Note: the PDK is modified. The flow below ran on IHP SG13G2 with a modified .lib file, in which the cells' delays, pin capacitances and power were randomly rescaled. The results are therefore not those of the original IHP SG13G2. The other PDK files (.lef, .gds, wire RC) are unchanged.

===== src/rtl/cpu_isa_pkg.sv =====
// rtl/cpu_isa_pkg.sv - opcode map, ALU function encodings and control-bundle layout
package cpu_isa_pkg;

    localparam int CTRL_W = 16;

    localparam logic [4:0] OP_ADD  = 5'b00100;
    localparam logic [4:0] OP_ADDI = 5'b01100;
    localparam logic [4:0] OP_SUB  = 5'b00101;
    localparam logic [4:0] OP_SUBI = 5'b01101;
    localparam logic [4:0] OP_MULT = 5'b00110;
    localparam logic [4:0] OP_MULTI = 5'b01110;
    localparam logic [4:0] OP_DIV  = 5'b00111;
    localparam logic [4:0] OP_DIVI = 5'b01111;
    localparam logic [4:0] OP_AND  = 5'b00001;
    localparam logic [4:0] OP_ANDI = 5'b01001;
    localparam logic [4:0] OP_OR   = 5'b00010;
    localparam logic [4:0] OP_ORI  = 5'b01010;
    localparam logic [4:0] OP_XOR  = 5'b00011;
    localparam logic [4:0] OP_BGT  = 5'b10000;
    localparam logic [4:0] OP_SLT  = 5'b10001;
    localparam logic [4:0] OP_LW   = 5'b10010;
    localparam logic [4:0] OP_SW   = 5'b10011;
    localparam logic [4:0] OP_BEQ  = 5'b10100;
    localparam logic [4:0] OP_BNE  = 5'b10101;
    localparam logic [4:0] OP_JR   = 5'b10110;
    localparam logic [4:0] OP_J    = 5'b10111;

    localparam logic [2:0] ALU_FN_ADD  = 3'd0;
    localparam logic [2:0] ALU_FN_SUB  = 3'd1;
    localparam logic [2:0] ALU_FN_MULT = 3'd2;
    localparam logic [2:0] ALU_FN_DIV  = 3'd3;
    localparam logic [2:0] ALU_FN_AND  = 3'd4;
    localparam logic [2:0] ALU_FN_OR   = 3'd5;
    localparam logic [2:0] ALU_FN_XOR  = 3'd6;
    localparam logic [2:0] ALU_FN_NONE = 3'd7;

    // Bit positions inside the control bundle; alu_op occupies [4:0].
    localparam int CTRL_ILLEGAL = 15;
    localparam int CTRL_IMM     = 14;
    localparam int CTRL_R_TYPE  = 13;
    localparam int CTRL_BGT     = 12;
    localparam int CTRL_SLT     = 11;
    localparam int CTRL_LW      = 10;
    localparam int CTRL_SW      = 9;
    localparam int CTRL_BEQ     = 8;
    localparam int CTRL_BNE     = 7;
    localparam int CTRL_JR      = 6;
    localparam int CTRL_J       = 5;
    localparam int ALU_OP_ARITH = 0;
    localparam int ALU_OP_SLT   = 1;
    localparam int ALU_OP_MEM   = 2;
    localparam int ALU_OP_BR    = 3;
    localparam int ALU_OP_JR    = 4;

    typedef logic [CTRL_W-1:0] ctrl_t;

    // Register and immediate forms share the low three opcode bits.
    function automatic logic [2:0] arith_alu_fn(input logic [2:0] low3);
        case (low3)
            3'b100:  return ALU_FN_ADD;
            3'b101:  return ALU_FN_SUB;
            3'b110:  return ALU_FN_MULT;
            3'b111:  return ALU_FN_DIV;
            3'b001:  return ALU_FN_AND;
            3'b010:  return ALU_FN_OR;
            3'b011:  return ALU_FN_XOR;
            default: return ALU_FN_NONE;
        endcase
    endfunction

endpackage


===== src/rtl/opcode_decode_comb.sv =====
// rtl/opcode_decode_comb.sv - combinational opcode to {ctrl, alu_fn} decoder
module opcode_decode_comb
    import cpu_isa_pkg::*;
#(
    parameter int OP_W = 5
) (
    input  logic [OP_W-1:0] i_opcode,
    output ctrl_t           o_ctrl,
    output logic [2:0]      o_alu_fn
);

    logic       w_hi_nz;
    logic [4:0] w_op5;

    generate
        if (OP_W > 5) begin : g_wide
            assign w_hi_nz = |i_opcode[OP_W-1:5];
        end else begin : g_narrow
            assign w_hi_nz = 1'b0;
        end
    endgenerate

    assign w_op5 = i_opcode[4:0];

    always_comb begin
        o_ctrl   = '0;
        o_alu_fn = ALU_FN_NONE;
        if (w_hi_nz) begin
            o_ctrl[CTRL_ILLEGAL] = 1'b1;
        end else begin
            case (w_op5)
                OP_ADD, OP_SUB, OP_MULT, OP_DIV, OP_AND, OP_OR, OP_XOR: begin
                    o_ctrl[CTRL_R_TYPE]  = 1'b1;
                    o_ctrl[ALU_OP_ARITH] = 1'b1;
                    o_alu_fn             = arith_alu_fn(w_op5[2:0]);
                end
                OP_ADDI, OP_SUBI, OP_MULTI, OP_DIVI, OP_ANDI, OP_ORI: begin
                    o_ctrl[CTRL_IMM]     = 1'b1;
                    o_ctrl[ALU_OP_ARITH] = 1'b1;
                    o_alu_fn             = arith_alu_fn(w_op5[2:0]);
                end
                OP_BGT: o_ctrl[CTRL_BGT] = 1'b1;
                OP_SLT: begin
                    o_ctrl[CTRL_SLT]   = 1'b1;
                    o_ctrl[ALU_OP_SLT] = 1'b1;
                end
                OP_LW: begin
                    o_ctrl[CTRL_LW]    = 1'b1;
                    o_ctrl[ALU_OP_MEM] = 1'b1;
                end
                OP_SW: begin
                    o_ctrl[CTRL_SW]    = 1'b1;
                    o_ctrl[ALU_OP_MEM] = 1'b1;
                end
                OP_BEQ: begin
                    o_ctrl[CTRL_BEQ]  = 1'b1;
                    o_ctrl[ALU_OP_BR] = 1'b1;
                end
                OP_BNE: begin
                    o_ctrl[CTRL_BNE]  = 1'b1;
                    o_ctrl[ALU_OP_BR] = 1'b1;
                end
                OP_JR: begin
                    o_ctrl[CTRL_JR]   = 1'b1;
                    o_ctrl[ALU_OP_JR] = 1'b1;
                end
                OP_J:    o_ctrl[CTRL_J] = 1'b1;
                default: o_ctrl[CTRL_ILLEGAL] = 1'b1;
            endcase
        end
    end

endmodule


===== src/rtl/instr_decode_stage.sv =====
// rtl/instr_decode_stage.sv - registered decode stage; DECODE_SKID_EN adds a skid entry
module instr_decode_stage
    import cpu_isa_pkg::*;
#(
    parameter int INSTR_W = 32,
    parameter int OP_W    = 5,
    parameter int OP_LSB  = 27,
    parameter int PC_W    = 32,
    parameter int CNT_W   = 16
) (
    input  logic               i_clk,
    input  logic               i_rst,
    input  logic               i_in_valid,
    output logic               o_in_ready,
    input  logic [INSTR_W-1:0] i_in_instr,
    input  logic [PC_W-1:0]    i_in_pc,
    input  logic               i_flush,
    output logic               o_out_valid,
    input  logic               i_out_ready,
    output logic [INSTR_W-1:0] o_out_instr,
    output logic [PC_W-1:0]    o_out_pc,
    output logic [CTRL_W-1:0]  o_out_ctrl,
    output logic [2:0]         o_out_alu_fn,
    output logic [CNT_W-1:0]   o_decoded_cnt
);

    ctrl_t              w_dec_ctrl;
    logic [2:0]         w_dec_alu_fn;
    logic               w_accept;
    logic               w_out_hs;
    logic               w_load_out;

    logic               r_out_valid;
    logic [INSTR_W-1:0] r_out_instr;
    logic [PC_W-1:0]    r_out_pc;
    ctrl_t              r_out_ctrl;
    logic [2:0]         r_out_alu_fn;
    logic [CNT_W-1:0]   r_cnt;

    opcode_decode_comb #(
        .OP_W (OP_W)
    ) u_opcode_decode (
        .i_opcode (i_in_instr[OP_LSB +: OP_W]),
        .o_ctrl   (w_dec_ctrl),
        .o_alu_fn (w_dec_alu_fn)
    );

    assign w_accept   = i_in_valid & o_in_ready;
    assign w_out_hs   = r_out_valid & i_out_ready;
    assign w_load_out = !r_out_valid | i_out_ready;

`ifdef DECODE_SKID_EN
    logic               r_skid_valid;
    logic [INSTR_W-1:0] r_skid_instr;
    logic [PC_W-1:0]    r_skid_pc;
    ctrl_t              r_skid_ctrl;
    logic [2:0]         r_skid_alu_fn;

    assign o_in_ready = !r_skid_valid;

    // The skid only fills while the output is stalled, so a full skid implies a full output.
    always_ff @(posedge i_clk or posedge i_rst) begin
        if (i_rst) begin
            r_out_valid   <= 1'b0;
            r_out_instr   <= '0;
            r_out_pc      <= '0;
            r_out_ctrl    <= '0;
            r_out_alu_fn  <= ALU_FN_NONE;
            r_skid_valid  <= 1'b0;
            r_skid_instr  <= '0;
            r_skid_pc     <= '0;
            r_skid_ctrl   <= '0;
            r_skid_alu_fn <= ALU_FN_NONE;
        end else if (i_flush) begin
            r_out_valid  <= 1'b0;
            r_skid_valid <= 1'b0;
        end else if (w_load_out) begin
            if (r_skid_valid) begin
                r_out_valid  <= 1'b1;
                r_out_instr  <= r_skid_instr;
                r_out_pc     <= r_skid_pc;
                r_out_ctrl   <= r_skid_ctrl;
                r_out_alu_fn <= r_skid_alu_fn;
                r_skid_valid <= 1'b0;
            end else begin
                r_out_valid <= w_accept;
                if (w_accept) begin
                    r_out_instr  <= i_in_instr;
                    r_out_pc     <= i_in_pc;
                    r_out_ctrl   <= w_dec_ctrl;
                    r_out_alu_fn <= w_dec_alu_fn;
                end
            end
        end else if (w_accept) begin
            r_skid_valid  <= 1'b1;
            r_skid_instr  <= i_in_instr;
            r_skid_pc     <= i_in_pc;
            r_skid_ctrl   <= w_dec_ctrl;
            r_skid_alu_fn <= w_dec_alu_fn;
        end
    end
`else
    assign o_in_ready = !r_out_valid | i_out_ready;

    always_ff @(posedge i_clk or posedge i_rst) begin
        if (i_rst) begin
            r_out_valid  <= 1'b0;
            r_out_instr  <= '0;
            r_out_pc     <= '0;
            r_out_ctrl   <= '0;
            r_out_alu_fn <= ALU_FN_NONE;
        end else if (i_flush) begin
            r_out_valid <= 1'b0;
        end else if (w_load_out) begin
            r_out_valid <= w_accept;
            if (w_accept) begin
                r_out_instr  <= i_in_instr;
                r_out_pc     <= i_in_pc;
                r_out_ctrl   <= w_dec_ctrl;
                r_out_alu_fn <= w_dec_alu_fn;
            end
        end
    end
`endif

    // A beat leaving in the flush cycle was delivered, so it still counts.
    always_ff @(posedge i_clk or posedge i_rst) begin
        if (i_rst) begin
            r_cnt <= '0;
        end else if (w_out_hs) begin
            r_cnt <= r_cnt + 1'b1;
        end
    end

    assign o_out_valid   = r_out_valid;
    assign o_out_instr   = r_out_instr;
    assign o_out_pc      = r_out_pc;
    assign o_out_ctrl    = r_out_ctrl;
    assign o_out_alu_fn  = r_out_alu_fn;
    assign o_decoded_cnt = r_cnt;

endmodule


===== config.mk =====
export PLATFORM = ihp-sg13g2
export DESIGN_NAME = instr_decode_stage
export DESIGN_NICKNAME = d
export VERILOG_FILES = /design/src/rtl/cpu_isa_pkg.sv /design/src/rtl/opcode_decode_comb.sv /design/src/rtl/instr_decode_stage.sv
export SDC_FILE = /design/constraint.sdc
export NUM_CORES = 1
export LEC_CHECK = 0
export BUFFER_PORTS_ARGS = -buffer_cell sg13g2_buf_4
export CORE_UTILIZATION = 53
export CTS_CLUSTER_SIZE = 6
export DETAILED_ROUTE_END_ITERATION = 10
export LIB_FILES = /design/modified/sg13g2_stdcell_typ_1p20V_25C.lib
export PLACE_DENSITY = 0.92
export SYNTH_ARGS = -nofsm -noshare
export SYNTH_HDL_FRONTEND = slang
export SYNTH_SLANG_ARGS = --single-unit

===== constraint.sdc =====
create_clock -name i_clk -period 3.52 [get_ports i_clk]
set_input_delay 1.056 -clock i_clk [delete_from_list [all_inputs] [get_ports i_clk]]
set_output_delay 1.056 -clock i_clk [all_outputs]
set_load 0.03 [all_outputs]

===== ihp-sg13g2_excerpts/config.mk =====
# Excerpt of ihp-sg13g2/config.mk
# The design's config.mk overrides what is set with ?=.
export DONT_USE_CELLS += \
sg13g2_lgcp_1 \
sg13g2_sighold \
sg13g2_slgcp_1 \
sg13g2_dfrbp_2
export IO_PLACER_V ?= Metal2
export IO_PLACER_H ?= Metal3
export CORE_MARGIN ?= 17.5
export PLACE_DENSITY ?= 0.65
export MIN_ROUTING_LAYER    ?= Metal2
export MAX_ROUTING_LAYER    ?= Metal5

===== ihp-sg13g2_excerpts/tech.lef =====
# Excerpt of ihp-sg13g2/lef/sg13g2_tech.lef
LAYER Metal1
  TYPE ROUTING ;
  DIRECTION HORIZONTAL ;
  PITCH 0.42 ;
  WIDTH 0.16 ;
END Metal1
LAYER Metal2
  TYPE ROUTING ;
  DIRECTION VERTICAL ;
  PITCH 0.48 ;
  WIDTH 0.20 ;
END Metal2
LAYER Metal3
  TYPE ROUTING ;
  DIRECTION HORIZONTAL ;
  PITCH 0.42 ;
  WIDTH 0.20 ;
END Metal3
LAYER Metal4
  TYPE ROUTING ;
  DIRECTION VERTICAL ;
  PITCH 0.48 ;
  WIDTH 0.20 ;
END Metal4
LAYER Metal5
  TYPE ROUTING ;
  DIRECTION HORIZONTAL ;
  PITCH 0.42 ;
  WIDTH 0.20 ;
END Metal5
# Excerpt of ihp-sg13g2/lef/sg13g2_stdcell.lef
SITE CoreSite
  CLASS CORE ;
  SIZE 0.48 BY 3.78 ;
END CoreSite

===== ihp-sg13g2_excerpts/setRC.tcl =====
# Excerpt of ihp-sg13g2/setRC.tcl
# kohm/um and pF/um, for estimates until the routed wires are extracted.
set_layer_rc -layer Metal2 -resistance 2.53519E-03 -capacitance 1.69121E-04
set_layer_rc -layer Metal3 -resistance 1.54329E-03 -capacitance 1.82832E-04
set_layer_rc -layer Metal4 -resistance 6.31424E-04 -capacitance 1.66454E-04
set_layer_rc -layer Metal5 -resistance 6.84051E-04 -capacitance 8.57431E-05
set_wire_rc -signal -resistance 2.07259E-03 -capacitance 1.73072E-04
set_wire_rc -clock -resistance 2.48603E-03 -capacitance 1.44812E-04

===== ihp-sg13g2_excerpts/modified/cells.lib =====
/* modified .lib: these are not the original PDK's values */
/* Excerpt of the modified library that the flow read. Cells: for some kinds of gate, the type with
   the most instances after synthesis (run 1). It also covers part of the worst setup path after
   synthesis (run 1). Some of that path's arcs have their delay table, with only the index points
   near the path's slews and loads. The other tables are samples, cut to their first index points.
   Everything else is left out. */
/* /design/modified/sg13g2_stdcell_typ_1p20V_25C.lib (modified) */
library (sg13g2_stdcell_typ_1p20V_25C) {
  delay_model : table_lookup;
  capacitive_load_unit (1,pf);
  leakage_power_unit : "1pW";
  time_unit : "1ns";
  voltage_unit : "1V";
  nom_voltage : 1.2;
  power_lut_template (POWER_7x7ds1) {
    variable_1 : input_transition_time;
    variable_2 : total_output_net_capacitance;
  }
  lu_table_template (TIMING_DELAY_7x7ds1) {
    variable_1 : input_net_transition;
    variable_2 : total_output_net_capacitance;
  }
  power_lut_template (passive_POWER_7x1ds1) {
    variable_1 : input_transition_time;
  }
  cell (sg13g2_a21oi_1) {
    area : 9.072;
    cell_leakage_power : 78.9891;
    pin (Y) {
      direction : "output";
      function : "!((A1*A2)+B1)";
      max_capacitance : 0.3;
      timing () {
        related_pin : "A1";
        timing_sense : negative_unate;
        timing_type : combinational;
        cell_rise (TIMING_DELAY_7x7ds1) {
          index_1 ("0.0186, 0.0966, 0.174");
          index_2 ("0.001, 0.0234");
          values ( \
            "0.0286152, 0.109009", \
            "0.0443152, 0.128809", \
            "0.0529093, 0.145456" \
          );
        }
      }
    }
    pin (A1) {
      direction : "input";
      capacitance : 0.00322489;
      rise_capacitance : 0.00319493;
      fall_capacitance : 0.00325485;
    }
    pin (A2) {
      direction : "input";
      capacitance : 0.00326295;
      rise_capacitance : 0.00331253;
      fall_capacitance : 0.00321338;
    }
    pin (B1) {
      direction : "input";
      capacitance : 0.00307977;
      rise_capacitance : 0.00315522;
      fall_capacitance : 0.00300434;
    }
  }
  cell (sg13g2_and2_1) {
    area : 9.072;
    cell_leakage_power : 70.1811;
    pin (X) {
      direction : "output";
      function : "(A*B)";
      max_capacitance : 0.3;
      timing () {
        related_pin : "A";
        timing_sense : positive_unate;
        timing_type : combinational;
        cell_rise (TIMING_DELAY_7x7ds1) {
          index_1 ("0.0186, 0.0966");
          index_2 ("0.001, 0.0234");
          values ( \
            "0.0629826, 0.128328", \
            "0.0935628, 0.159833" \
          );
        }
      }
    }
    pin (A) {
      direction : "input";
      capacitance : 0.00261884;
      rise_capacitance : 0.0026207;
      fall_capacitance : 0.00261696;
    }
    pin (B) {
      direction : "input";
      capacitance : 0.0026122;
      rise_capacitance : 0.00266718;
      fall_capacitance : 0.00255722;
    }
  }
  cell (sg13g2_buf_1) {
    area : 7.2576;
    cell_leakage_power : 104.801;
    pin (X) {
      direction : "output";
      function : "A";
      max_capacitance : 0.3;
      timing () {
        related_pin : "A";
        timing_sense : positive_unate;
        timing_type : combinational;
        cell_rise (TIMING_DELAY_7x7ds1) {
          index_1 ("0.0186, 0.0966, 0.174");
          index_2 ("0.001, 0.0234, 0.039");
          values ( \
            "0.0392637, 0.0910989, 0.125524", \
            "0.0655497, 0.11789, 0.152371", \
            "0.0819925, 0.134915, 0.169331" \
          );
        }
      }
    }
    pin (A) {
      direction : "input";
      capacitance : 0.0024671;
      rise_capacitance : 0.00249908;
      fall_capacitance : 0.00243511;
    }
  }
  cell (sg13g2_dfrbpq_1) {
    area : 48.9888;
    cell_leakage_power : 321.625;
    pin (Q) {
      direction : "output";
      function : "IQ";
      max_capacitance : 0.3;
      timing () {
        related_pin : "CLK";
        timing_sense : non_unate;
        timing_type : rising_edge;
        cell_rise (TIMING_DELAY_7x7ds1) {
          index_1 ("0.0186, 0.0966");
          index_2 ("0.001, 0.0234, 0.039");
          values ( \
            "0.104729, 0.148443, 0.177464", \
            "0.129902, 0.174, 0.2031" \
          );
        }
      }
    }
    pin (CLK) {
      direction : "input";
      capacitance : 0.00285277;
      rise_capacitance : 0.00305843;
      fall_capacitance : 0.00261283;
      internal_power () {
        rise_power (passive_POWER_7x1ds1) {
          index_1 ("0.0186, 0.0966, 0.174");
          values ( \
            "0.0125934, 0.012153, 0.0121831" \
          );
        }
      }
    }
    pin (D) {
      direction : "input";
      capacitance : 0.00146221;
      rise_capacitance : 0.00145182;
      fall_capacitance : 0.00147261;
    }
    pin (RESET_B) {
      direction : "input";
      capacitance : 0.00523926;
      rise_capacitance : 0.00524949;
      fall_capacitance : 0.00523073;
    }
    ff (IQ,IQN) {
      clear : "RESET_B'";
      clocked_on : "CLK";
      next_state : "D";
    }
  }
  cell (sg13g2_inv_1) {
    area : 5.4432;
    cell_leakage_power : 34.6518;
    pin (Y) {
      direction : "output";
      function : "!(A)";
      max_capacitance : 0.3;
      timing () {
        related_pin : "A";
        timing_sense : negative_unate;
        timing_type : combinational;
        cell_fall (TIMING_DELAY_7x7ds1) {
          index_1 ("0.0966, 0.174");
          index_2 ("0.0234, 0.039");
          values ( \
            "0.109601, 0.144598", \
            "0.141262, 0.18244" \
          );
        }
      }
    }
    pin (A) {
      direction : "input";
      capacitance : 0.00298215;
      rise_capacitance : 0.00303597;
      fall_capacitance : 0.00292834;
    }
  }
  cell (sg13g2_mux2_1) {
    area : 18.144;
    cell_leakage_power : 128.096;
    pin (X) {
      direction : "output";
      function : "(!S*A0)+(S*A1)";
      max_capacitance : 0.3;
      timing () {
        related_pin : "A0";
        timing_sense : positive_unate;
        timing_type : combinational;
        cell_rise (TIMING_DELAY_7x7ds1) {
          index_1 ("0.0186, 0.0966, 0.174");
          index_2 ("0.001, 0.0234");
          values ( \
            "0.0482127, 0.0913093", \
            "0.0698852, 0.113185", \
            "0.0846331, 0.128478" \
          );
        }
      }
      internal_power () {
        related_pin : "S";
        rise_power (POWER_7x7ds1) {
          index_1 ("0.0186, 0.0966");
          index_2 ("0.001, 0.0234, 0.039");
          values ( \
            "0.0139782, 0.0145643, 0.0146067", \
            "0.0138376, 0.014394, 0.0144839" \
          );
        }
      }
    }
    pin (A0) {
      direction : "input";
      capacitance : 0.00219663;
      rise_capacitance : 0.00223018;
      fall_capacitance : 0.00216308;
    }
    pin (A1) {
      direction : "input";
      capacitance : 0.00227884;
      rise_capacitance : 0.00231225;
      fall_capacitance : 0.00224543;
    }
    pin (S) {
      direction : "input";
      capacitance : 0.00398974;
      rise_capacitance : 0.00402631;
      fall_capacitance : 0.00395318;
    }
  }
  cell (sg13g2_nand2_1) {
    area : 7.2576;
    cell_leakage_power : 65.8089;
    pin (Y) {
      direction : "output";
      function : "!(A*B)";
      max_capacitance : 0.3;
      timing () {
        related_pin : "A";
        timing_sense : negative_unate;
        timing_type : combinational;
        cell_rise (TIMING_DELAY_7x7ds1) {
          index_1 ("0.0186, 0.0966");
          index_2 ("0.001, 0.0234");
          values ( \
            "0.0147667, 0.0564592", \
            "0.0284086, 0.0841834" \
          );
        }
      }
    }
    pin (A) {
      direction : "input";
      capacitance : 0.00328996;
      rise_capacitance : 0.00333751;
      fall_capacitance : 0.00324241;
    }
    pin (B) {
      direction : "input";
      capacitance : 0.00339506;
      rise_capacitance : 0.00352947;
      fall_capacitance : 0.00326063;
    }
  }
  cell (sg13g2_nor2_1) {
    area : 7.2576;
    cell_leakage_power : 47.2664;
    pin (Y) {
      direction : "output";
      function : "!(A+B)";
      max_capacitance : 0.3;
    }
    pin (A) {
      direction : "input";
      capacitance : 0.00237173;
      rise_capacitance : 0.0023495;
      fall_capacitance : 0.00239396;
    }
    pin (B) {
      direction : "input";
      capacitance : 0.00227687;
      rise_capacitance : 0.00233436;
      fall_capacitance : 0.00221937;
    }
  }
  cell (sg13g2_nor2b_1) {
    area : 9.072;
    pin (Y) {
      direction : "output";
      function : "!(A+!B_N)";
      max_capacitance : 0.3;
      timing () {
        related_pin : "A";
        timing_sense : negative_unate;
        timing_type : combinational;
        cell_rise (TIMING_DELAY_7x7ds1) {
          index_1 ("0.0186, 0.0966");
          index_2 ("0.001, 0.0234");
          values ( \
            "0.0360284, 0.17145", \
            "0.0594192, 0.207427" \
          );
        }
      }
    }
    pin (A) {
      direction : "input";
      capacitance : 0.00228031;
      rise_capacitance : 0.00233796;
      fall_capacitance : 0.00222267;
    }
    pin (B_N) {
      direction : "input";
      capacitance : 0.00176743;
      rise_capacitance : 0.00179098;
      fall_capacitance : 0.00174388;
    }
  }
  cell (sg13g2_o21ai_1) {
    area : 9.072;
    cell_leakage_power : 94.98;
    pin (Y) {
      direction : "output";
      function : "!((A1+A2)*B1)";
      max_capacitance : 0.3;
      timing () {
        related_pin : "A1";
        timing_sense : negative_unate;
        timing_type : combinational;
        cell_rise (TIMING_DELAY_7x7ds1) {
          index_1 ("0.0186, 0.0966, 0.174");
          index_2 ("0.001, 0.0234, 0.039");
          values ( \
            "0.0681783, 0.2281, 0.337604", \
            "0.0972553, 0.261153, 0.370945", \
            "0.116162, 0.28944, 0.399635" \
          );
        }
      }
    }
    pin (A1) {
      direction : "input";
      capacitance : 0.00374242;
      rise_capacitance : 0.00384524;
      fall_capacitance : 0.0036396;
    }
    pin (A2) {
      direction : "input";
      capacitance : 0.00370807;
      rise_capacitance : 0.00391557;
      fall_capacitance : 0.00350056;
    }
    pin (B1) {
      direction : "input";
      capacitance : 0.00356269;
      rise_capacitance : 0.00366258;
      fall_capacitance : 0.0034628;
    }
  }
  cell (sg13g2_or4_1) {
    area : 14.5152;
    cell_leakage_power : 65.7778;
    pin (X) {
      direction : "output";
      function : "(A+B+C+D)";
      max_capacitance : 0.3;
      timing () {
        related_pin : "A";
        timing_sense : positive_unate;
        timing_type : combinational;
        cell_rise (TIMING_DELAY_7x7ds1) {
          index_1 ("0.0186, 0.0966, 0.174");
          index_2 ("0.001, 0.0234, 0.039");
          values ( \
            "0.0574175, 0.116612, 0.15417", \
            "0.0940355, 0.1531, 0.19067", \
            "0.119339, 0.179454, 0.216887" \
          );
        }
      }
    }
    pin (A) {
      direction : "input";
      capacitance : 0.002769;
      rise_capacitance : 0.00278309;
      fall_capacitance : 0.00275491;
    }
    pin (B) {
      direction : "input";
      capacitance : 0.00267195;
      rise_capacitance : 0.00270951;
      fall_capacitance : 0.0026344;
    }
    pin (C) {
      direction : "input";
      capacitance : 0.0026369;
      rise_capacitance : 0.00269145;
      fall_capacitance : 0.00258236;
    }
    pin (D) {
      direction : "input";
      capacitance : 0.00254905;
      rise_capacitance : 0.00266063;
      fall_capacitance : 0.00243747;
    }
  }
  cell (sg13g2_xnor2_1) {
    area : 14.5152;
    cell_leakage_power : 157.761;
    pin (Y) {
      direction : "output";
      function : "!(A^B)";
      max_capacitance : 0.3;
      timing () {
        related_pin : "A";
        timing_sense : non_unate;
        timing_type : combinational;
        cell_rise (TIMING_DELAY_7x7ds1) {
          index_1 ("0.0186, 0.0966");
          index_2 ("0.001, 0.0234");
          values ( \
            "0.0527642, 0.180823", \
            "0.0794797, 0.212026" \
          );
        }
      }
      internal_power () {
        related_pin : "B";
        rise_power (POWER_7x7ds1) {
          index_1 ("0.0186, 0.0966, 0.174");
          index_2 ("0.001, 0.0234");
          values ( \
            "0.0104206, 0.0103773", \
            "0.00997889, 0.0101854", \
            "0.0099862, 0.0102037" \
          );
        }
      }
    }
    pin (A) {
      direction : "input";
      capacitance : 0.00539692;
      rise_capacitance : 0.00542878;
      fall_capacitance : 0.00536506;
    }
    pin (B) {
      direction : "input";
      capacitance : 0.00488478;
      rise_capacitance : 0.00490523;
      fall_capacitance : 0.00486433;
    }
  }
}

Results with the modified .lib:
# == The excerpt's cells in the synthesized netlist (run 1) ==
# synth_cells_by_type
lib_cell,count,area_um2
dfrbpq_1,98,4800.9
mux2_1,63,1143.1
nand2_1,21,152.4
o21ai_1,17,154.2
xnor2_1,13,188.7
buf_1,12,87.1
inv_1,11,59.9
nor2_1,6,43.5
a21oi_1,4,36.3
and2_1,2,18.1
or4_1,1,14.5
nor2b_1,1,9.1
types not in the excerpt (14),34,382.8
all cells,283,7090.6

# == Worst setup path after synthesis (run 1), arc by arc ==
# Ideal clock, no wire load.
# synth_launch
path_kind,input to output
input_arrival_ns,1.0560
# synth_arcs
lib_cell,pins,edge_in_out,input_transition_ns,output_load_pF,arc_delay_ns
nor2b_1,A->Y,fall->rise,0.0000,0.0098,0.0827
inv_1,A->Y,rise->fall,0.1014,0.0365,0.1414
# synth_path_end
arrival_time_ns,1.2800
required_time_ns,2.4640
path_slack_ns,1.1840

Results with the modified .lib:
==> flow_summary_export.csv, run 1 <==
group,metric,value,unit
yosys,mux_share_of_post_synthesis_cell_area,16.1,%
clock_network,cts.htree.levels,4,
power,power.ir.vdd_worst,0.00676,V
yosys,synth_cells,283,
worst_hold_path,worstHoldPathType,"reg2reg",
clock_network,clockRootBuffer,"buf_4",
yosys,syn_nets,352,
global_route,grt_pass1_wl,23.2,mm
finish,layout-drive-gt1-share,37.6,%
place,gp_congestion,0.551,
sta,timing_hold_violations_final,0,
routing,vias_post_dr,2802,
setup_path,peak_fanout_along_the_critical_path,4,
finish,antenna_cells_inserted,0,
power,p_leak,183,nW
setup_path,timing.setup.critical_path_class,"in2out",
global_route,grt_max_degree,17,
setup_path,cp_data_arrival_time,1.43,ns
die,die_h,151,µm
clock_network,numCtsBuffers,17,
sta,clock.fmax,402,MHz
routing,post-route-drc-count,0,
job,max_cap_violations,0,
finish,layout.nets,557,
setup_path,timing.critical_path.required,2.46,ns
clock_network,path_clk_slew,0.03,ns
setup_path,start_of_the_worst_register_to_register_path,"o_out_valid",
global_route,first_global_vias,3075,
yosys,synth_comb_area_leader,"multiplexers",
sta,timing.final.setup_violations,0,
die,ioPinCount,170,
yosys,post_synthesis_compound_gate_area_fraction,3.38,%
yosys,yosysWarningCount,1,
setup_path,r2r-end,"o_out_ctrl[14]",
global_route,globalRouteOverflowTotal,0,
worst_hold_path,launch_point_of_the_worst_hold_path,"o_out_ctrl[0]",
yosys,synth_area_per_cell,25.1,µm²
finish,multiInputGateArea,2120,µm²
global_route,global_route.usage.total,9.35,%
outcome,failed_checks,"max-fanout violations",
sta,finClkSkew,0.00251,ns
routing,detail_route.first_pass.iterations,4,
yosys,post_synth_main_area_contributors,"dfrbpq_1 68%, mux2_1 16%, xnor2_1 2.7%",
die,design.die.area,22700,µm²
sta,fin_crit,2.49,ns
die,core_region_area,13100,µm²
finish,layout.core_utilization,77.5,%
sta,drv_fanout,1,
routing,wl_metal4,83,µm
clock_network,post_cts_resized,0,
setup_path,worst-r2r-cell-count,6,
yosys,ys_seq_area_share,67.7,%
place,hpwl,12.7,mm
die,floorplan.tapcells,0,
yosys,netlist-cell-type-count,26,
routing,totalWireLength,15.6,mm
worst_hold_path,hold_path_end,"o_out_ctrl[0]",
routing,wl_per_cell,31.1,µm
sta,max_slew_violations,0,
clock_network,clk_latency_worst_skew_pair,0.26,ns
setup_path,regToRegSetupSlack,2.28,ns
finish,flow.area_growth_from_synthesis,42.9,%
global_route,grt_antenna_before_repair,0,
setup_path,crit_path_start_kind,"primary input",
routing,dr_wl_metal3,6.24,mm
worst_hold_path,worst_hold_path.num_cells,1,
finish,num-fill-cells,489,
clock_network,tritoncts,"done",
finish,regArea,4800,µm²
place,numPortBuffers,169,
setup_path,cp-end-kind,"output port",
yosys,synthesis.area,7090,µm²
clock_network,postCtsSetupRepairBufs,0,
yosys,most_area_hungry_cell_type_in_the_yosys_netlist,"dfrbpq_1",
power,p_per_area,339,nW/µm²
die,rows,30,
routing,initialDrtViolationCount,116,
clock_network,cts.sinks,98,
clock_network,hold_buffer_count_at_cts,0,
routing,drt.antenna.violating_nets,0,
sta,timing_worst_slew_pin_value,0.468,ns
sta,rsz0062_at_grt,"false",
sta,fin_tns_setup,0,ns
yosys,post_synth_xor_area_fraction,3.48,%
clock_network,cts.path.max_buffers,2,
yosys,yosys.area_share.simple,6.86,%
die,starting_density,54.3,%
sta,fin_crit_sh,70.7,%
routing,route.detailed.vias_per_inst,5.60,
routing,routedLengthmetal2,9.23,mm
die,floorplan_die_width,151,µm
yosys,synth.ff_latch_count,98,
setup_path,worst_setup_path_startpoint,"i_out_ready",
yosys,synth_top_area_share,67.7,%
outcome,status,"finished, violations left",
sta,relSlewSlack,81.3,%
==> power by group <==
| part | internal (mW) | switching (mW) |
|---|---|---|
| Clock | 0.474 | 0.286 |
| Combinational | 0.383 | 0.277 |
| Sequential | 1.94 | 0.0729 |
==> cell usage in the layout (no fill, tap or decap), types with 2 or more instances in the layout <==
master    Yosys  final
dfrbpq_1     98     98
a21oi_1       4      4
o21ai_1      17     17
nor2_1        6      6
and2_1        2      2
a21o_1        3      3
mux2_1       63     63
nand2b_1      5      5
buf_8         0     16
nand2_1      21     21
buf_4         0    170
buf_1        12     32
xor2_1        4      4
xnor2_1      13     13
inv_1        11     25
nand4_1       5      5
nand3_1       6      6
==> metrics by stage <==
step                hold slack (ns)  total power [mW]  worst slack [ns]  std cells  instance area, µm²
finish                        0.200              3.43              1.03        500               10100
floorplan                     0.185              2.33             0.801        283                7090
detailed placement            0.195              2.69              1.04        469                9660
global route                  0.209              3.54             0.997        500               10100
CTS                           0.203              3.46              1.04        500               10100
global placement              0.193              2.67              1.09        469                9660
==> worst max-delay path by stage <==
| stage | endpoint | slack, ns | depth (start not counted) |
|---|---|---|---|
| CTS | o_in_ready | 1.04 | 4 |
| detailed placement | o_in_ready | 1.04 | 4 |
| global placement | o_in_ready | 1.09 | 4 |
| finish | o_in_ready | 1.03 | 4 |
| floorplan | o_decoded_cnt[0] | 0.80 | 1 |
| global route | o_in_ready | 1.0 | 4 |
==> synthesized netlist by cell type <==
| master | count |
|---|---|
| dfrbpq_1 | 98 |
| nand2_1 | 21 |
| a21oi_1 | 4 |
| nand3_1 | 6 |
| or4_1 | 1 |
| and2_1 | 2 |
| nor4_2 | 1 |
| nand3b_1 | 1 |
| nor2b_1 | 1 |
| nor4_1 | 1 |
| a21o_1 | 3 |
| mux2_1 | 63 |
| or2_1 | 1 |
| xor2_1 | 4 |
| nand4_1 | 5 |
| xnor2_1 | 13 |
| a22oi_1 | 1 |
| nor2_1 | 6 |
| inv_1 | 11 |
| nor3_1 | 1 |
| buf_2 | 3 |
| and4_1 | 1 |
| nor3_2 | 1 |
| buf_1 | 12 |
| nand2b_1 | 5 |
| o21ai_1 | 17 |
==> critical path, cell delays in order <==
cell     delay [ns]
buf_4          0.05
nor2b_1        0.13
inv_1          0.11
buf_4          0.09
==> state kept, by name, indices dropped and copies added (netlist names) <==
register	flops
o_out_pc	32
o_out_alu_fn	3
o_out_instr	32
o_out_ctrl	14
o_decoded_cnt	16
o_out_valid	1
==> kinds of logic after synthesis <==
logic type / after synthesis
XOR/XNOR: 17
AND/OR/NAND/NOR: 54
multiplexers: 63
flip-flops: 98
AO/OA/AOI/OAI: 25
buffers and inverters: 26
==> metal layers <==
layer | up-vias | part of all wire (%) | track usage [%]
Metal3 | 25 | 40 | 13.3
Metal1 | 1470 | - | -
Metal4 | 0 | 0.53 | 0
Metal2 | 1307 | 59 | 25.5
Metal5 | - | 0 | 0
==> final cells by class <==
cell class / instances / share of cell area [%]
clock buffer: 17 / 3.87
multi-input combinational: 159 / 20.9
timing repair buffer: 201 / 26.5
clock inverter: 14 / 0.752
sequential: 98 / 47.4
inverter: 11 / 0.591
No activity file was read; power rests on OpenSTA's default activity.
==> inputs of run 2 (changes only) <==
--- a/config.mk
+++ b/config.mk
@@ -6,11 +6,11 @@
 export NUM_CORES = 1
 export LEC_CHECK = 0
 export BUFFER_PORTS_ARGS = -buffer_cell sg13g2_buf_4
-export CORE_UTILIZATION = 53
+export CORE_UTILIZATION = 49
 export CTS_CLUSTER_SIZE = 6
 export DETAILED_ROUTE_END_ITERATION = 10
 export LIB_FILES = /design/modified/sg13g2_stdcell_typ_1p20V_25C.lib
-export PLACE_DENSITY = 0.92
+export PLACE_DENSITY = 0.87
 export SYNTH_ARGS = -nofsm -noshare
 export SYNTH_HDL_FRONTEND = slang
 export SYNTH_SLANG_ARGS = --single-unit
==> constraint.sdc (replaced) <==
create_clock -name i_clk -period 2.3 [get_ports i_clk]
set_input_delay 0.69 -clock i_clk [delete_from_list [all_inputs] [get_ports i_clk]]
set_output_delay 0.69 -clock i_clk [all_outputs]
set_load 0.03 [all_outputs]
Results with the modified .lib:
==> flow_summary_export.csv, run 2 (same netlist as run 1, synthesis figures left out) <==
group,metric,value,unit
global_route,globalRouteOverflowTotal,0,
die,starting_density,50.4,%
sta,timing.final.setup_violations,0,
outcome,status,"finished, violations left",
clock_network,cts.path.max_buffers,2,
setup_path,crit_path_start_kind,"primary input",
die,floorplan_die_width,155,µm
routing,detail_route.first_pass.iterations,4,
place,hpwl,12.5,mm
sta,max_slew_violations,0,
routing,totalWireLength,15.2,mm
global_route,gr_metal3_demand_resource,13.3,%
die,rows,31,
place,numPortBuffers,169,
sta,fin_crit_sh,74.1,%
clock_network,hold_buffer_count_at_cts,0,
worst_hold_path,worstHoldPathType,"reg2reg",
setup_path,cp_data_arrival_time,1.01,ns
sta,timing_worst_slew_pin_value,0.397,ns
setup_path,regToRegSetupSlack,1.22,ns
sta,fin_tns_setup,0,ns
power,design_power_total,5.25,mW
sta,finClkSkew,0.00168,ns
finish,layout.cells.most_common_list,"170 x buf_4, 98 x dfrbpq_1, 63 x mux2_1",
global_route,gr_peak_layer,"Metal2",
sta,relSlewSlack,84.2,%
power,power.ir.vdd_worst,0.00604,V
outcome,failed_checks,"max-fanout violations",
sta,drv_fanout,1,
clock_network,cts.sinks,98,
setup_path,peak_fanout_along_the_critical_path,4,
sta,timing_hold_violations_final,0,
place,dpl_worst_slack,0.595,ns
sta,rsz0062_at_grt,"false",
clock_network,clockRootBuffer,"buf_4",
clock_network,post_cts_resized,0,
sta,clock.fmax,587,MHz
die,die_h,155,µm
routing,initialDrtViolationCount,113,
clock_network,numCtsBuffers,17,
finish,layout-drive-gt1-share,38.5,%
global_route,first_global_vias,3022,
clock_network,tritoncts,"done",
finish,antenna_cells_inserted,0,
die,core_region_area,14100,µm²
power,p_per_area,516,nW/µm²
routing,route.detailed.vias_per_inst,5.47,
routing,vias_post_dr,2742,
finish,flow.area_growth_from_synthesis,43.3,%
power,p_leak,215,nW
routing,post-route-drc-count,0,
setup_path,cp-end-kind,"output port",
global_route,global_route.usage.metal2,21.6,%
finish,layout.nets,558,
global_route,global_route.usage.total,8.51,%
setup_path,timing.critical_path.required,1.61,ns
routing,drt.antenna.violating_nets,0,
die,floorplan.tapcells,0,
clock_network,cts.htree.levels,4,
die,design.die.area,24100,µm²
clock_network,path_clk_slew,0.03,ns
global_route,grt_pass1_wl,22.9,mm
global_route,grt.metal4_usage,0.114,%
finish,layout.core_utilization,72.3,%
global_route,grt_antenna_before_repair,0,
global_route,grt_max_degree,17,
die,ioPinCount,170,
sta,post-route-worst-setup-slack,0.597,ns
finish,layout_commonest_cell,"buf_4",
clock_network,postCtsSetupRepairBufs,0,
job,max_cap_violations,0,
clock_network,clk_latency_worst_skew_pair,0.26,ns
setup_path,timing.setup.critical_path_class,"in2out",
sta,fin_crit,1.70,ns
routing,wl_per_cell,30.3,µm
place,gp_congestion,0.554,
[run 2: area by class of cell]
type / count / area (µm²)
Sequential cell: 98 / 4800
Fill cell: 554 / 3900
Timing Repair Buffer: 202 / 2710
Multi-Input combinational cell: 159 / 2120
Inverter: 11 / 61.7
Clock buffer: 17 / 392
Clock inverter: 14 / 76.2
[run 2: metrics by stage]
stage,hold slack [ns],instances,cell area [µm²]
finish,0.201,501,10200
global route,0.207,501,10200
detailed placement,0.196,470,9690
floorplan,0.185,283,7090
global placement,0.191,470,9690
CTS,0.202,501,10200
[run 2: worst max-delay path, stage by stage]
cell     delay (ns)
buf_4          0.05
nor2b_1        0.11
inv_1          0.08
buf_4          0.08
[run 2: per-layer routing]
layer	wire [µm]	part of all wire, %	vias to the layer above
Metal3	6660	44	17
Metal2	8410	55	1251
Metal4	110	0.72	0
Metal1	-	-	1474
Metal5	0	0	-
[run 2: power by group]
| group | switching (mW) | internal [mW] |
|---|---|---|
| logic | 0.423 | 0.590 |
| clock network | 0.428 | 0.726 |
| registers | 0.109 | 2.97 |
| total | 0.960 | 4.29 |
[run 2: worst paths after layout]
path,cells after the start,to,from
setup / recovery,4,o_in_ready,i_out_ready
hold / removal,2,o_out_ctrl[5],o_out_ctrl[5]
setup reg to reg,5,o_out_pc[9],o_out_valid
hold reg to reg,2,o_out_ctrl[5],o_out_ctrl[5]
max in group asynchronous,5,o_out_pc[27],i_rst
min in group asynchronous,2,o_decoded_cnt[0],i_rst
==> inputs of run 3 (changes only) <==
--- a/config.mk
+++ b/config.mk
@@ -5,12 +5,13 @@
 export SDC_FILE = /design/constraint.sdc
 export NUM_CORES = 1
 export LEC_CHECK = 0
+export ABC_AREA = 1
 export BUFFER_PORTS_ARGS = -buffer_cell sg13g2_buf_4
 export CORE_UTILIZATION = 49
 export CTS_CLUSTER_SIZE = 6
 export DETAILED_ROUTE_END_ITERATION = 10
 export LIB_FILES = /design/modified/sg13g2_stdcell_typ_1p20V_25C.lib
-export PLACE_DENSITY = 0.87
+export PLACE_DENSITY = 0.86
 export SYNTH_ARGS = -nofsm -noshare
 export SYNTH_HDL_FRONTEND = slang
 export SYNTH_SLANG_ARGS = --single-unit
==> constraint.sdc (replaced) <==
create_clock -name i_clk -period 1.7 [get_ports i_clk]
set_input_delay 0.51 -clock i_clk [delete_from_list [all_inputs] [get_ports i_clk]]
set_output_delay 0.51 -clock i_clk [all_outputs]
set_load 0.03 [all_outputs]
Results with the modified .lib:
==> flow_summary_export.csv, run 3 <==
group,metric,value,unit
yosys,synth.ff_latch_count,98,
routing,routed.top_layer,"Metal4",
clock_network,clockRootBuffer,"buf_4",
yosys,yosysWarningCount,1,
finish,num-fill-cells,558,
finish,layout.nets,580,
sta,timing_worst_slew_pin_value,0.194,ns
routing,initialDrtViolationCount,107,
clock_network,tritoncts,"done",
sta,drv_fanout,1,
setup_path,timing.critical_path.required,1.19,ns
power,intPower,5.81,mW
setup_path,worstPathCellList,"buf_4, nand2b_1, buf_4",
global_route,grt_antenna_before_repair,0,
die,floorplan_die_width,156,µm
place,dpl.cell_count,492,
clock_network,cts.sinks,98,
yosys,most_area_hungry_cell_type_in_the_yosys_netlist,"dfrbpq_1",
global_route,global_route.usage.total,8.63,%
place,numPortBuffers,169,
finish,antenna_cells_inserted,0,
routing,routedLengthmetal2,8.78,mm
yosys,synthesis.area,7130,µm²
sta,clock.fmax,810,MHz
power,p_leak,213,nW
sta,finClkSkew,0.00162,ns
yosys,yosys.cell_count.top_type,"dfrbpq_1",
global_route,grt_pass1_wl,23.1,mm
setup_path,cp-end-kind,"output port",
setup_path,peak_fanout_along_the_critical_path,3,
power,power.ir.vdd_worst,0.00876,V
routing,wl_metal4,116,µm
routing,wl_per_cell,29.2,µm
yosys,synth_cells,300,
place,gp_congestion,0.521,
outcome,status,"finished, violations left",
sta,timing.final.setup_violations,0,
sta,final.hold.worst_slack,0.197,ns
setup_path,critical_path.top_delay_family,"buffers and inverters",
power,net-switching-power,1.32,mW
yosys,synth_top_area_share,67.3,%
yosys,ys_seq_area_share,67.3,%
die,die_h,156,µm
power,power_frac_comb,19.4,%
setup_path,crit_path_start_kind,"primary input",
global_route,globalRouteOverflowTotal,0,
setup_path,cp_slowest_stage_delay,0.09,ns
clock_network,cts.htree.levels,4,
routing,dr_wl_metal3,6.37,mm
sta,rsz0062_at_grt,"false",
die,rows,31,
sta,fin_crit_sh,72.7,%
clock_network,postCtsSetupRepairBufs,0,
yosys,netlist-cell-type-count,25,
sta,fin_crit,1.24,ns
place,dpl_worst_slack,0.396,ns
clock_network,numCtsBuffers,17,
clock_network,clk_latency_worst_skew_pair,0.27,ns
sta,fin_tns_setup,0,ns
setup_path,timing.critical_path.mode_cell,"buf_4",
setup_path,timing.critical_path.buf_inv,2,
sta,timing_hold_violations_final,0,
sta,post-route-worst-setup-slack,0.465,ns
routing,drt.antenna.violating_nets,0,
routing,post-route-drc-count,0,
global_route,first_global_vias,3129,
power,power.clock.fraction,22.0,%
finish,layout-drive-gt1-share,38.2,%
setup_path,cp_data_arrival_time,0.73,ns
power,pwr-share-seq,58.5,%
power,p_per_area,698,nW/µm²
place,hpwl,12.4,mm
routing,totalWireLength,15.3,mm
yosys,synth_ff_type,"dfrbpq_1",
global_route,grt_max_degree,17,
sta,max_slew_violations,0,
die,starting_density,50.7,%
die,core_region_area,14100,µm²
routing,route.detailed.vias_per_inst,5.50,
finish,layout.cells.most_common_list,"171 x buf_4, 98 x dfrbpq_1, 61 x mux2_1",
finish,flow.area_growth_from_synthesis,43.3,%
worst_hold_path,worstHoldPathType,"reg2reg",
die,floorplan.tapcells,0,
yosys,synth_area_per_cell,23.8,µm²
die,ioPinCount,170,
clock_network,post_cts_resized,0,
yosys,synth.cells.most_frequent,"98 x dfrbpq_1, 61 x mux2_1, 25 x inv_1, 25 x nand2_1, 14 x o21ai_1",
clock_network,path_clk_slew,0.03,ns
setup_path,cp_slowest_cell,"buf_4",
power,design_power_total,7.13,mW
clock_network,cts.path.max_buffers,2,
finish,finalNonFillerCells,523,
power,netSwitchingFraction,18.5,%
die,design.die.area,24200,µm²
job,max_cap_violations,0,
clock_network,hold_buffer_count_at_cts,0,
setup_path,timing.setup.critical_path_class,"in2out",
yosys,syn_nets,369,
outcome,failed_checks,"max-fanout violations",
routing,vias_post_dr,2876,
routing,detail_route.first_pass.iterations,4,
sta,relSlewSlack,92.3,%
finish,layout_commonest_cell,"buf_4",
yosys,post_synth_main_area_contributors,"dfrbpq_1 67%, mux2_1 16%, nand2_1 2.5%",
## run 3: final cells by class
type / instances / area, µm² / area share (%)
sequential: 98 / 4800 / 46.9
timing repair buffer: 204 / 2720 / 26.6
multi-input combinational: 163 / 2080 / 20.4
clock buffer: 17 / 392 / 3.83
inverter: 27 / 156 / 1.53
clock inverter: 14 / 76.2 / 0.745
## run 3: through the flow
stage	cell area (µm²)	utilization, %
floorplan	7140	-
global placement	9760	69.4
detailed placement	9760	69.4
CTS	10200	72.7
global route	10200	72.7
finish	10200	72.7
## run 3: power groups by stage
stage                     logic (mW)  clock network [mW]  registers (mW)
after floorplan                0.364                   0            4.47
after global placement          1.38                   0            4.19
after detailed placement        1.40                   0            4.20
after CTS                       1.41                1.60            4.18
after global routing            1.45                1.69            4.20
final                           1.39                1.57            4.17
## run 3: logic make-up (layout without fill, tap and decap cells)
logic type / after synthesis / in the layout / synth area share, %
mux: 61 / 61 / 15.5
buf+inv: 39 / 262 / 3.54
xor+xnor: 13 / 13 / 2.64
flops: 98 / 98 / 67.3
compound gates: 27 / 27 / 3.59
simple gates: 62 / 62 / 7.43
## run 3: final timing paths
kind / start / endpoint / slack, ns / cells after the start
setup / recovery: i_out_ready / o_in_ready / 0.46 / 3
min in group asynchronous: i_rst / o_out_pc[13] / 0.44 / 2
setup reg to reg: o_decoded_cnt[6] / o_decoded_cnt[14] / 0.82 / 10
hold / removal: o_out_instr[31] / o_out_instr[31] / 0.20 / 2
max in group asynchronous: i_rst / o_out_ctrl[12] / 0.90 / 4
hold reg to reg: o_out_instr[31] / o_out_instr[31] / 0.20 / 2
## run 3: worst register-to-register path: stages (launching register included)
cell and delay, ns:
dfrbpq_1 0.15, nand2_1 0.05, nor2_2 0.09, nand3_1 0.09
nor2_2 0.09, nand3_1 0.09, nor2b_2 0.10, nand2_1 0.05
nand2b_1 0.03, nand2_1 0.04, inv_2 0.02
## run 3: metal layers
metal | vias up | track usage (%)
Metal5 | - | 0
Metal4 | 0 | 0
Metal3 | 26 | 13.0
Metal2 | 1333 | 22.7
Metal1 | 1517 | -
